File: src/rtl/ip_packet_tx.sv
// Transmit-side packet builder: wraps one inference result in Ethernet + IPv4
// headers (with computed header checksum) and streams it byte-wise to the MAC.
`timescale 1ns/1ps
module ip_packet_tx #(
  parameter int          PAYLOAD_BYTES = 2,
  parameter logic [7:0]  IP_PROTOCOL   = 8'hFD,
  parameter logic [7:0]  IP_TTL        = 8'h40
) (
  input  logic                       ACLK,
  input  logic                       ARESET,
  input  logic [31:0]                ACCELERATOR_IP_ADDRESS,
  input  logic [47:0]                ACCELERATOR_MAC_ADDRESS,
  input  logic                       TX_VALID,
  output logic                       TX_READY,
  input  logic [31:0]                DST_IP_ADDRESS,
  input  logic [47:0]                DST_MAC_ADDRESS,
  input  logic [PAYLOAD_BYTES*8-1:0] RESULT_DATA,
  output logic                       TX_DONE,
  output logic [7:0]                 MAC_DATA_IN,
  output logic                       MAC_DATA_VALID,
  input  logic                       MAC_DATA_READY,
  output logic                       MAC_DATA_LAST
);

  localparam int         PW        = PAYLOAD_BYTES * 8;
  localparam logic [15:0] TOTAL_LEN = 16'(24 + PAYLOAD_BYTES);
  localparam logic [15:0] CSUM_LAST = 16'd11;
  localparam logic [15:0] ETH_LAST  = 16'd13;
  localparam logic [15:0] IP_LAST   = 16'd23;
  localparam logic [15:0] PAY_LAST  = 16'(PAYLOAD_BYTES - 1);

  typedef enum logic [2:0] {
    IDLE,
    CSUM,
    SEND_ETH_HDR,
    SEND_IP_HDR,
    SEND_PAYLOAD
  } state_t;

  state_t          state_q, state_d;
  logic [15:0]     cnt_q, cnt_d;
  logic [19:0]     sum_q, sum_d;
  logic [15:0]     csum_q, csum_d;
  logic [15:0]     pkt_id_q, pkt_id_d;
  logic [31:0]     dst_ip_q, dst_ip_d;
  logic [47:0]     dst_mac_q, dst_mac_d;
  logic [PW-1:0]   payload_q, payload_d;
  logic            ready_q, ready_d;
  logic            valid_q, valid_d;
  logic [7:0]      data_q, data_d;
  logic            last_q, last_d;
  logic            done_q, done_d;
  logic            beat;

  function automatic logic [7:0] eth_byte(input int idx, input logic [47:0] dmac,
                                          input logic [47:0] smac);
    logic [111:0] hdr;
    hdr = {dmac, smac, 8'h08, 8'h00};
    return 8'(hdr >> (8 * (13 - idx)));
  endfunction

  function automatic logic [7:0] ip_byte(input int idx, input logic [15:0] id,
                                         input logic [15:0] csum, input logic [31:0] sip,
                                         input logic [31:0] dip);
    logic [191:0] hdr;
    hdr = {8'h46, 8'h00, TOTAL_LEN, id, 16'h4000, IP_TTL, IP_PROTOCOL, csum, sip, dip, 32'h0};
    return 8'(hdr >> (8 * (23 - idx)));
  endfunction

  function automatic logic [7:0] pay_byte(input int idx, input logic [PW-1:0] p);
    return 8'(p >> (8 * idx));
  endfunction

  // End-around carry folded twice; 12 words can never need a third fold.
  function automatic logic [15:0] fold_csum(input logic [19:0] s);
    logic [19:0] f;
    f = {4'h0, s[15:0]} + {16'h0, s[19:16]};
    f = {4'h0, f[15:0]} + {16'h0, f[19:16]};
    return ~f[15:0];
  endfunction

  assign beat = valid_q && MAC_DATA_READY;

  always_comb begin
    state_d   = state_q;
    cnt_d     = cnt_q;
    sum_d     = sum_q;
    csum_d    = csum_q;
    pkt_id_d  = pkt_id_q;
    dst_ip_d  = dst_ip_q;
    dst_mac_d = dst_mac_q;
    payload_d = payload_q;
    ready_d   = ready_q;
    valid_d   = valid_q;
    data_d    = data_q;
    last_d    = last_q;
    done_d    = 1'b0;

    case (state_q)
      IDLE: begin
        if (TX_VALID) begin
          dst_ip_d  = DST_IP_ADDRESS;
          dst_mac_d = DST_MAC_ADDRESS;
          payload_d = RESULT_DATA;
          sum_d     = '0;
          cnt_d     = '0;
          ready_d   = 1'b0;
          state_d   = CSUM;
        end
      end
      // Header words are rebuilt from the byte view with the checksum field zeroed.
      CSUM: begin
        sum_d = sum_q + {4'h0,
                         ip_byte(2 * int'(cnt_q), pkt_id_q, 16'h0000,
                                 ACCELERATOR_IP_ADDRESS, dst_ip_q),
                         ip_byte(2 * int'(cnt_q) + 1, pkt_id_q, 16'h0000,
                                 ACCELERATOR_IP_ADDRESS, dst_ip_q)};
        cnt_d = cnt_q + 16'd1;
        if (cnt_q == CSUM_LAST) begin
          csum_d  = fold_csum(sum_d);
          cnt_d   = '0;
          valid_d = 1'b1;
          data_d  = eth_byte(0, dst_mac_q, ACCELERATOR_MAC_ADDRESS);
          state_d = SEND_ETH_HDR;
        end
      end
      SEND_ETH_HDR: begin
        if (beat) begin
          if (cnt_q == ETH_LAST) begin
            cnt_d   = '0;
            data_d  = ip_byte(0, pkt_id_q, csum_q, ACCELERATOR_IP_ADDRESS, dst_ip_q);
            state_d = SEND_IP_HDR;
          end else begin
            cnt_d  = cnt_q + 16'd1;
            data_d = eth_byte(int'(cnt_q) + 1, dst_mac_q, ACCELERATOR_MAC_ADDRESS);
          end
        end
      end
      SEND_IP_HDR: begin
        if (beat) begin
          if (cnt_q == IP_LAST) begin
            cnt_d   = '0;
            data_d  = pay_byte(0, payload_q);
            last_d  = (PAY_LAST == 16'd0);
            state_d = SEND_PAYLOAD;
          end else begin
            cnt_d  = cnt_q + 16'd1;
            data_d = ip_byte(int'(cnt_q) + 1, pkt_id_q, csum_q, ACCELERATOR_IP_ADDRESS,
                             dst_ip_q);
          end
        end
      end
      SEND_PAYLOAD: begin
        if (beat) begin
          if (cnt_q == PAY_LAST) begin
            cnt_d    = '0;
            valid_d  = 1'b0;
            data_d   = 8'h00;
            last_d   = 1'b0;
            done_d   = 1'b1;
            ready_d  = 1'b1;
            pkt_id_d = pkt_id_q + 16'd1;
            state_d  = IDLE;
          end else begin
            cnt_d  = cnt_q + 16'd1;
            data_d = pay_byte(int'(cnt_q) + 1, payload_q);
            last_d = ((cnt_q + 16'd1) == PAY_LAST);
          end
        end
      end
      default: begin
        ready_d = 1'b1;
        valid_d = 1'b0;
        last_d  = 1'b0;
        state_d = IDLE;
      end
    endcase
  end

  always_ff @(posedge ACLK or negedge ARESET) begin
    if (!ARESET) begin
      state_q   <= IDLE;
      cnt_q     <= '0;
      sum_q     <= '0;
      csum_q    <= '0;
      pkt_id_q  <= '0;
      dst_ip_q  <= '0;
      dst_mac_q <= '0;
      payload_q <= '0;
      ready_q   <= 1'b1;
      valid_q   <= 1'b0;
      data_q    <= 8'h00;
      last_q    <= 1'b0;
      done_q    <= 1'b0;
    end else begin
      state_q   <= state_d;
      cnt_q     <= cnt_d;
      sum_q     <= sum_d;
      csum_q    <= csum_d;
      pkt_id_q  <= pkt_id_d;
      dst_ip_q  <= dst_ip_d;
      dst_mac_q <= dst_mac_d;
      payload_q <= payload_d;
      ready_q   <= ready_d;
      valid_q   <= valid_d;
      data_q    <= data_d;
      last_q    <= last_d;
      done_q    <= done_d;
    end
  end

  assign TX_READY       = ready_q;
  assign TX_DONE        = done_q;
  assign MAC_DATA_IN    = data_q;
  assign MAC_DATA_VALID = valid_q;
  assign MAC_DATA_LAST  = last_q;

endmodule
File: config.mk
export PLATFORM = asap7
export DESIGN_NAME = ip_packet_tx
export DESIGN_NICKNAME = d
export VERILOG_FILES = /design/src/rtl/ip_packet_tx.sv
export SDC_FILE = /design/constraint.sdc
export NUM_CORES = 1
export LEC_CHECK = 0
export ABC_AREA = 1
export ABC_CLOCK_PERIOD_IN_PS = 2710
export BUFFER_PORTS_ARGS = -buffer_cell BUFx2_ASAP7_75t_R
export CORE_ASPECT_RATIO = 0.8
export CORE_MARGIN = 1
export CORE_UTILIZATION = 62
export CORNER = WC
export DETAILED_ROUTE_END_ITERATION = 8
export PLACE_DENSITY = 0.85
export SLEW_MARGIN = 20
export SYNTH_ARGS = -nofsm -noshare
export SYNTH_HDL_FRONTEND = slang
export SYNTH_SLANG_ARGS = --single-unit
File: constraint.sdc
# times in ps, capacitances in fF
create_clock -name ACLK -period 2710 [get_ports ACLK]
set_input_delay 0 -clock ACLK [delete_from_list [all_inputs] [get_ports ACLK]]
set_output_delay 0 -clock ACLK [all_outputs]
set_load 2 [all_outputs]
==> out/results.md, run 1 <==
• DFFASRHQNx1_ASAP7_75t_R — Main synth FF type
• 426 — number of buffers added to fix hold violations after cts
• 10.5 mm — wire length of the first global-routing pass
• 0 — number of violations of the max-capacitance limit
• 3.65 mm — routed wire length on M3
• 67.9 um^2 — Seq. cell area
• 0.633 — effective utilization at floorplan
• 1660 ps — Arrival @ worst endpoint
• 33 ps — Worst-path clk slew
• 8.15 — detailed-route vias per instance
• 4.39 mm — Final HPWL DP
• 21400 — number of vias in the routed layout
• 0 — Post-route DRC
• 0.336 — share of total power consumed by net switching
• 155 ps — critical path's largest stage delay
• 2 — clock buffer depth
• 0 — Detail Route Antenna Nets
• 418 um^2 — die area
• 7.73 mm — detailed-route wire length
• 1251 — Filler Cell Count
• DFFASRHQNx1_ASAP7_75t_R — slowest cell on the critical path
• 86.4 uW — Internal Dissipation
• 211 um^2 — cell area after synthesis
• M7 — topmost layer with routed signal wires
• flip-flop to flip-flop — Setup Crit Path Kind
• 275 ps — transition time at the pin with the least slew margin
• 53 — number of different library cells in the post-synthesis netlist
• 0 — count of final max-slew check failures
• 18300 — vias in the first global route
• NAND2x2_ASAP7_75t_R — Worst path most repeated cell
• 3 — Crit path buffers/inverters
• done — TritonCTS clock tree
• 1208 ps — Place WS
• 1143 ps — post-route worst setup slack
• 1.92 mm — DRT M2 WL
• 0 ps — final sum of negative setup slack
• 45.3 uW — net switching power figure
• 0.578 — crit share post-route
• 0.408 — Clock power frac
• 3070 nW — Pleak
• 638 MHz — highest achievable clock rate
• 22.6 um — width of the die
• simple AND/OR/NAND/NOR gates — family with the most delay on the worst path
• 0 — post-CTS repair timing setup buffer count
• 1663 — Gate Count Post-Synth
• 0.322 — sequential share of the synthesized area
• 28 — Crit Path Max Fanout
• 179 — Yosys reg bits
• 0.216 — relative contribution of combinational cells to total power
• 1 — number of warnings issued by yosys
• 0.205 — overall routing resource usage
• 1567 ps — minimum clock period
• 86 — maximum number of pins on one net before global-route repair
• 333 um^2 — Std-Cell Core Area
• 1.00 — share of async-settable or async-resettable flops after synthesis
• 2803 ps — data required time of the worst path
• 764 — Starting DRT DRC Count
• 12.6 ps — Clock Skew
• 126 um^2 — multi-input gate area in the final layout
• 0.000630 V — highest ir drop seen on vdd
• 135 uW — final total power
• flip-flop — Setup crit end kind
• 2088 — DP Cell Count
• 0.377 — Reg power frac
• 0 — gr ovfl total
• 2.95 um — detailed-route wire length per cell
• 191 — port bufs
• 179 — Clock Sinks
• 0.141 — slew margin rel.
• 18.5 um — Die Y
• 139 ps — clock latency on the worst-skew pair
• complete, no violations — run status
• 2672 — final net count
• 29.8% — synthesis-to-layout area growth
• 4 — H-tree Lvls
• 0.379 — layout cell share with drive strength beyond 1
• 5 — 1st-pass router iterations
• 2622 — number of standard cells in the final layout excluding fillers
• 1.97 ps — hold_ws
• 0 — antenna cells
• 1.52 mm — total M4 wirelength after detailed routing
• 192 — Boundary Pins
• 0 — final count of hold timing violations
• 0 — number of failing setup endpoints in the final timing report
• 0.665 — Final Wtd Congestion
• 0.127 um^2 — Post-Syn Area per Cell
• 17 — Inserted Clock Buffers
• 60 — number of placement rows
• primary input to flip-flop — Hold WC Path Type
• 492 nW/um^2 — power density over the cells
• no — RSZ-0062 raised after global routing
• BUFx4_ASAP7_75t_R — cell at the root of the clock tree
• flip-flop — startpoint types
power by group through the flow:
stage | registers, mW | logic, mW | clock network [mW]
final | 0.0507 | 0.0291 | 0.0549
after global routing | 0.0507 | 0.0296 | 0.0557
after detailed placement | 0.0513 | 0.0163 | 0
after CTS | 0.0503 | 0.0249 | 0.0526
after global placement | 0.0513 | 0.0162 | 0
after floorplan | 0.0510 | 0.0102 | 0
sequential cells by signal, summed over array words and instances (netlist names), 3 cells and up:
signal and flops:
sum_q 20, payload_q 16, pkt_id_q 16, dst_mac_q 48, state_q 3, cnt_q 16
dst_ip_q 32, MAC_DATA_IN 8, csum_q 16
routing by layer:
layer | vias up | GRT usage
M7 | - | 0
M6 | 2 | 0
M5 | 12 | 0.0804
M4 | 583 | 0.0843
M3 | 3003 | 0.411
M2 | 10800 | 0.435
M1 | 7007 | -
final timing paths:
| kind | startpoint | endpoint | slack, ps | cells past startpoint |
|---|---|---|---|---|
| worst max-delay path | cnt_q[2]$_DFFE_PN0P_ | csum_q[11]$_DFFE_PN0P_ | 1143 | 27 |
| worst min-delay path | DST_IP_ADDRESS[7] | dst_ip_q[7]$_DFFE_PN0P_ | 2 | 6 |
| min in group asynchronous | ARESET | MAC_DATA_VALID$_DFFE_PN0P_ | 22 | 6 |
| worst max register to register | cnt_q[2]$_DFFE_PN0P_ | csum_q[11]$_DFFE_PN0P_ | 1143 | 27 |
| worst min register to register | csum_q[15]$_DFFE_PN0P_ | csum_q[15]$_DFFE_PN0P_ | 85 | 1 |
| max in group asynchronous | ARESET | TX_READY$_DFFE_PN1P_ | 2549 | 7 |
cell families (layout without fill, tap and decap cells):
kind of cell / Yosys count / count (layout) / share of synthesized area
AOI/OAI and AO/OA: 591 / 591 / 0.310
and+or+nand+nor: 527 / 527 / 0.244
other: 1 / 179 / 0.000207
DFF: 179 / 179 / 0.322
adders and majority gates: 4 / 4 / 0.00353
buffers and inverters: 310 / 971 / 0.0814
xor gates and xnor gates: 51 / 51 / 0.0388
through the flow:
stage	utilization	instance area, um^2
floorplan	-	219
global placement	0.692	231
detailed placement	0.692	231
CTS	0.805	268
global route	0.821	274
finish	0.821	274
cells in the final DEF, fill, tap and decap left out, types with 37 or more instances in the layout:
| cell type | n |
|---|---|
| AO22x1_ASAP7_75t_R | 53 |
| DFFASRHQNx1_ASAP7_75t_R | 179 |
| BUFx2_ASAP7_75t_R | 698 |
| AND2x2_ASAP7_75t_R | 46 |
| OAI21x1_ASAP7_75t_R | 117 |
| AND3x1_ASAP7_75t_R | 37 |
| INVx1_ASAP7_75t_R | 224 |
| AO21x1_ASAP7_75t_R | 202 |
| XOR2x2_ASAP7_75t_R | 47 |
| AOI21x1_ASAP7_75t_R | 107 |
| NOR2x1_ASAP7_75t_R | 214 |
| TIEHIx1_ASAP7_75t_R | 179 |
| NAND2x1_ASAP7_75t_R | 133 |
synth_stat cells (8+ instances only):
library cell	number	area, um^2
INVx1_ASAP7_75t_R	226	9.89
NOR2x1_ASAP7_75t_R	214	18.7
AO21x1_ASAP7_75t_R	202	17.7
DFFASRHQNx1_ASAP7_75t_R	179	67.9
NAND2x1_ASAP7_75t_R	133	11.6
OAI21x1_ASAP7_75t_R	117	13.6
AOI21x1_ASAP7_75t_R	107	12.5
BUFx2_ASAP7_75t_R	56	4.08
AO22x1_ASAP7_75t_R	53	6.95
XOR2x2_ASAP7_75t_R	47	7.54
AND2x2_ASAP7_75t_R	46	4.02
AND3x1_ASAP7_75t_R	37	3.24
OA21x2_ASAP7_75t_R	36	3.67
AOI22x1_ASAP7_75t_R	23	3.35
NAND3x1_ASAP7_75t_R	21	3.37
NAND2x2_ASAP7_75t_R	19	2.77
OA22x2_ASAP7_75t_R	15	2.19
NOR2x2_ASAP7_75t_R	13	1.90
OR3x1_ASAP7_75t_R	13	1.14
OAI22x1_ASAP7_75t_R	11	1.60
AO32x1_ASAP7_75t_R	9	1.05
AO221x1_ASAP7_75t_R	8	1.17
area by class of cell:
class                      count  area share
timing repair buffer         705       0.189
sequential                   179       0.248
tie                          179      0.0286
inverter                     234      0.0383
clock buffer                  17      0.0123
clock inverter                15      0.0113
tap                          120      0.0128
multi-input combinational   1173       0.460
worst reg2reg max path, stage by stage, from the launching register on:
cell	delay (ps)
DFFASRHQNx1_ASAP7_75t_R	155
INVx1_ASAP7_75t_R	128
NAND2x2_ASAP7_75t_R	61
NAND2x2_ASAP7_75t_R	37
NOR2x2_ASAP7_75t_R	114
NAND2x2_ASAP7_75t_R	118
AOI21x1_ASAP7_75t_R	75
OAI21x1_ASAP7_75t_R	33
AO21x1_ASAP7_75t_R	44
AOI21x1_ASAP7_75t_R	46
INVx1_ASAP7_75t_R	34
FAx1_ASAP7_75t_R	90
AO21x1_ASAP7_75t_R	65
AO21x1_ASAP7_75t_R	45
NAND2x1_ASAP7_75t_R	25
AND3x1_ASAP7_75t_R	41
OA21x2_ASAP7_75t_R	48
FAx1_ASAP7_75t_R	33
INVx1_ASAP7_75t_R	47
AND2x2_ASAP7_75t_R	45
OAI21x1_ASAP7_75t_R	19
AOI21x1_ASAP7_75t_R	32
NAND3x2_ASAP7_75t_R	42
NOR2x2_ASAP7_75t_R	43
AND2x4_ASAP7_75t_R	46
NAND2x2_ASAP7_75t_R	20
NAND2x1_ASAP7_75t_R	17
AOI22x1_ASAP7_75t_R	21
Note: power is estimated with default switching activity, not from simulation.
==> run 2: changes to the inputs <==
ABC_AREA = 0   (was 1)
ABC_CLOCK_PERIOD_IN_PS = 1520   (was 2710)
CORE_UTILIZATION = 60   (was 62)
PLACE_DENSITY = 0.83   (was 0.85)
clock period = 1520 ps   (was 2710 ps; I/O delays follow)
==> run 2 against run 1 <==
Core utilization fell by 6.4 points. Worst hold slack better by 1.6 ps. Combinational power grew to 21 times the previous value. Fmax rose by 10%. Register-to-register slack got worse by 1000 ps. Sequential share of layout area decreased by 0.34 points.
==> out/results.md, run 2 <==
• 12.0 ps — Clock Skew, was 12.6 ps
• 1605 ps — data required time of the worst path, was 2803 ps
• 0 — number of violations of the max-capacitance limit, unchanged
• DFFASRHQNx1_ASAP7_75t_R — Main synth FF type, unchanged
• 2 — clock buffer depth, unchanged
• 0.238 — slew margin rel., was 0.141
• 1509 ps — Arrival @ worst endpoint, was 1660 ps
• AO21x1_ASAP7_75t_R (227), DFFASRHQNx1_ASAP7_75t_R (179), NOR2x1_ASAP7_75t_R (152) — most frequent cells after synthesis, was INVx1_ASAP7_75t_R (226), NOR2x1_ASAP7_75t_R (214), AO21x1_ASAP7_75t_R (202)
• 2605 — final net count, was 2672
• 0.203 — overall routing resource usage, was 0.205
• 0 — number of failing setup endpoints in the final timing report, unchanged
• 20100 — vias in the first global route, was 18300
• simple AND/OR/NAND/NOR gates — family with the most delay on the worst path, unchanged
• 7.92 mm — detailed-route wire length, was 7.73 mm
• 96.5 ps — post-route worst setup slack, was 1143 ps
• 2133 — DP Cell Count, was 2088
• done — TritonCTS clock tree, unchanged
• 3040 nW — Pleak, was 3070 nW
• 0.937 — crit share post-route, was 0.578
• AO21x1_ASAP7_75t_R — most common cell in the synthesized netlist, was INVx1_ASAP7_75t_R
• flip-flop to flip-flop — Setup Crit Path Kind, unchanged
• 1.00 — share of async-settable or async-resettable flops after synthesis, unchanged
• dst_mac_q — register with the highest flop count, unchanged
• 52 — number of different library cells in the post-synthesis netlist, was 53
• 0 — post-CTS repair timing setup buffer count, unchanged
• 135 ps — Place WS, was 1208 ps
• AND4x1 -> BUFx3 -> AND4x2 -> AO32x1 -> AOI221x1 -> XNOR2x1 -> NOR2x1 -> AND2x2 -> AO221x1 -> NAND2x1 -> NAND2x1 -> AO221x1 -> XNOR2x2 -> FAx1 -> AND2x2 -> OR5x1 -> AO21x1 -> AO21x1 -> OR5x1 -> NOR3x1 -> OA31x2 — series of cell instances along the critical path
• 19.3 um — Die Y, was 18.5 um
• 224 um^2 — cell area after synthesis, was 211 um^2
• BUFx2_ASAP7_75t_R (596), AO21x1_ASAP7_75t_R (227), DFFASRHQNx1_ASAP7_75t_R (179), TIEHIx1_ASAP7_75t_R (179), NOR2x1_ASAP7_75t_R (152) — most frequent cells in the layout, was BUFx2_ASAP7_75t_R (698), INVx1_ASAP7_75t_R (224), NOR2x1_ASAP7_75t_R (214)
• 3.09 um — detailed-route wire length per cell, was 2.95 um
• 9.05 — detailed-route vias per instance, was 8.15
• 179 — Clock Sinks, unchanged
• 0 ps — final sum of negative setup slack, unchanged
• 3.56 ps — hold_ws, was 1.97 ps
• 1 — number of warnings issued by yosys, unchanged
• DFFASRHQNx1_ASAP7_75t_R — most area-hungry cell type in the Yosys netlist, unchanged
• 455 um^2 — die area, was 418 um^2
• 1 — Crit path buffers/inverters, was 3
• 0.303 — post-synth top area share, was 0.322
• 23 ps — Worst-path clk slew, was 33 ps
• 702 MHz — highest achievable clock rate, was 638 MHz
• 191 — port bufs, unchanged
• 392 — number of buffers added to fix hold violations after cts, was 426
• 4 — H-tree Lvls, unchanged
• 0.611 — effective utilization at floorplan, was 0.633
• 63 — number of placement rows, was 60
• 1296 — Starting DRT DRC Count, was 764
• BUFx8_ASAP7_75t_R — cell at the root of the clock tree, was BUFx4_ASAP7_75t_R
• 49 — Crit Path Max Fanout, was 28
• 3430 nW/um^2 — power density over the cells, was 492 nW/um^2
• 23200 — number of vias in the routed layout, was 21400
• 0.127 um^2 — Post-Syn Area per Cell, about the same
• 192 — Boundary Pins, unchanged
• 48 — number of flip-flops under the largest register name, unchanged
• 129 ps — critical path's largest stage delay, was 155 ps
• 0.00267 V — highest ir drop seen on vdd, was 0.000630 V
• cnt_q[9]$_DFFE_PN0P_ — launch point of the worst reg-to-reg path, was cnt_q[2]$_DFFE_PN0P_
• 0 — Detail Route Antenna Nets, unchanged
• 366 um^2 — Std-Cell Core Area, was 333 um^2
• 0 — Post-route DRC, unchanged
• 0.756 — Final Wtd Congestion, was 0.665
• complete, no violations — run status, unchanged
• 8 — 1st-pass router iterations, was 5
• 85 — maximum number of pins on one net before global-route repair, was 86
• 23.6 um — width of the die, was 22.6 um
• 1758 — Gate Count Post-Synth, was 1663
• flip-flop — Setup crit end kind, unchanged
• 0 — count of final max-slew check failures, unchanged
• 122 ps — clock latency on the worst-skew pair, was 139 ps
• primary input to flip-flop — Hold WC Path Type, unchanged
• 17 — Inserted Clock Buffers, unchanged
• 0 — antenna cells, unchanged
• DFFASRHQNx1_ASAP7_75t_R (30%), AO21x1_ASAP7_75t_R (8.9%), NOR2x1_ASAP7_75t_R (5.9%), BUFx2_ASAP7_75t_R (4.0%), XNOR2x2_ASAP7_75t_R (3.6%) — leading cell types by total area after synthesis, was DFFASRHQNx1_ASAP7_75t_R (32%), NOR2x1_ASAP7_75t_R (8.9%), AO21x1_ASAP7_75t_R (8.4%), OAI21x1_ASAP7_75t_R (6.5%), AOI21x1_ASAP7_75t_R (5.9%)
• no — RSZ-0062 raised after global routing, unchanged
• 0 — gr ovfl total, unchanged
• 179 — Yosys reg bits, unchanged
• 2561 — number of standard cells in the final layout excluding fillers, was 2622
• 5.24 mm — Final HPWL DP, was 4.39 mm
• DFFASRHQNx1_ASAP7_75t_R — slowest cell on the critical path, unchanged
• TX_VALID — start point of the worst min-delay path, was DST_IP_ADDRESS[7]
• 0.303 — sequential share of the synthesized area, was 0.322
• flip-flop — startpoint types, unchanged
• 1423 ps — minimum clock period, was 1567 ps
• BUFx2_ASAP7_75t_R — leading cell type in the layout, fill and taps excluded, unchanged
• cnt_q[9]$_DFFE_PN0P_ — worst setup path startpoint, was cnt_q[2]$_DFFE_PN0P_
• 244 ps — transition time at the pin with the least slew margin, was 275 ps
• 0 — final count of hold timing violations, unchanged
• 0.427 — layout cell share with drive strength beyond 1, was 0.379
• dst_mac_q: 48 flops, dst_ip_q: 32 flops, sum_q: 20 flops — largest registers, unchanged
• 11.4 mm — wire length of the first global-routing pass, was 10.5 mm
• 23.9% — synthesis-to-layout area growth, was 29.8%
run 2: cell types whose count changed after synthesis, sizes merged, moves of 48 or more:
cell	previous run	this run
OR3	14	62
OAI21	117	27
AOI21	107	21
NOR2	227	153
BUF	76	144
NAND2	152	85
AND4	5	64
OA211	4	70
INV	234	147
XNOR2	3	60
run 2: stage by stage:
stage,area (um^2),util,total power [mW]
final,278,0.757,0.951
after global routing,278,0.757,0.961
after CTS,277,0.755,0.906
after detailed placement,240,0.656,0.737
after global placement,240,0.656,0.731
after floorplan,232,-,0.666
run 2: final timing paths:
kind,to,depth (start not counted),slack (ps)
min in group asynchronous,dst_ip_q[12]$_DFFE_PN0P_,6,9
worst min register to register,TX_READY$_DFFE_PN1P_,1,87
worst max register to register,csum_q[2]$_DFFE_PN0P_,21,97
worst min-delay path,state_q[0]$_DFFE_PN0P_,5,4
max in group asynchronous,TX_READY$_DFFE_PN1P_,6,1240
worst max-delay path,csum_q[2]$_DFFE_PN0P_,21,97
run 2: metal layers:
| metal | wire [um] | up-vias | GRT usage |
|---|---|---|---|
| M5 | 485 | 68 | 0.0691 |
| M2 | 2030 | 11700 | 0.425 |
| M1 | - | 7554 | - |
| M7 | 0 | - | 0 |
| M3 | 3650 | 3294 | 0.396 |
| M4 | 1700 | 596 | 0.110 |
| M6 | 62 | 0 | 0.00204 |
run 2: area by class of cell:
cell class | instances | area [um^2]
Clock buffer | 22 | 6.30
Clock inverter | 10 | 1.24
Fill cell | 1583 | 88.9
Inverter | 147 | 6.49
Multi-Input combinational cell | 1287 | 138
Sequential cell | 179 | 67.9
Tap cell | 126 | 3.67
Tie cell | 179 | 7.83
Timing Repair Buffer | 611 | 45.8
run 2: worst min-delay path: cells and delay by family:
kind	cells	cell delay, ps
compound gates	3	98
buf+inv	2	47
run 2: kinds of logic (layout without fill, tap and decap cells):
kind of cell,count (synthesis),in the layout,synth area share
adders and majority gates,14,14,0.00917
other,1,179,0.000195
and+or+nand+nor,577,577,0.240
DFF,179,179,0.303
AOI/OAI and AO/OA,629,629,0.319
buffers and inverters,291,790,0.0794
xor gates and xnor gates,67,67,0.0485
run 2: report_power, final:
part	switching [mW]	internal (mW)
Sequential	0.0505	0.155
Clock	0.0503	0.0727
Combinational	0.338	0.282
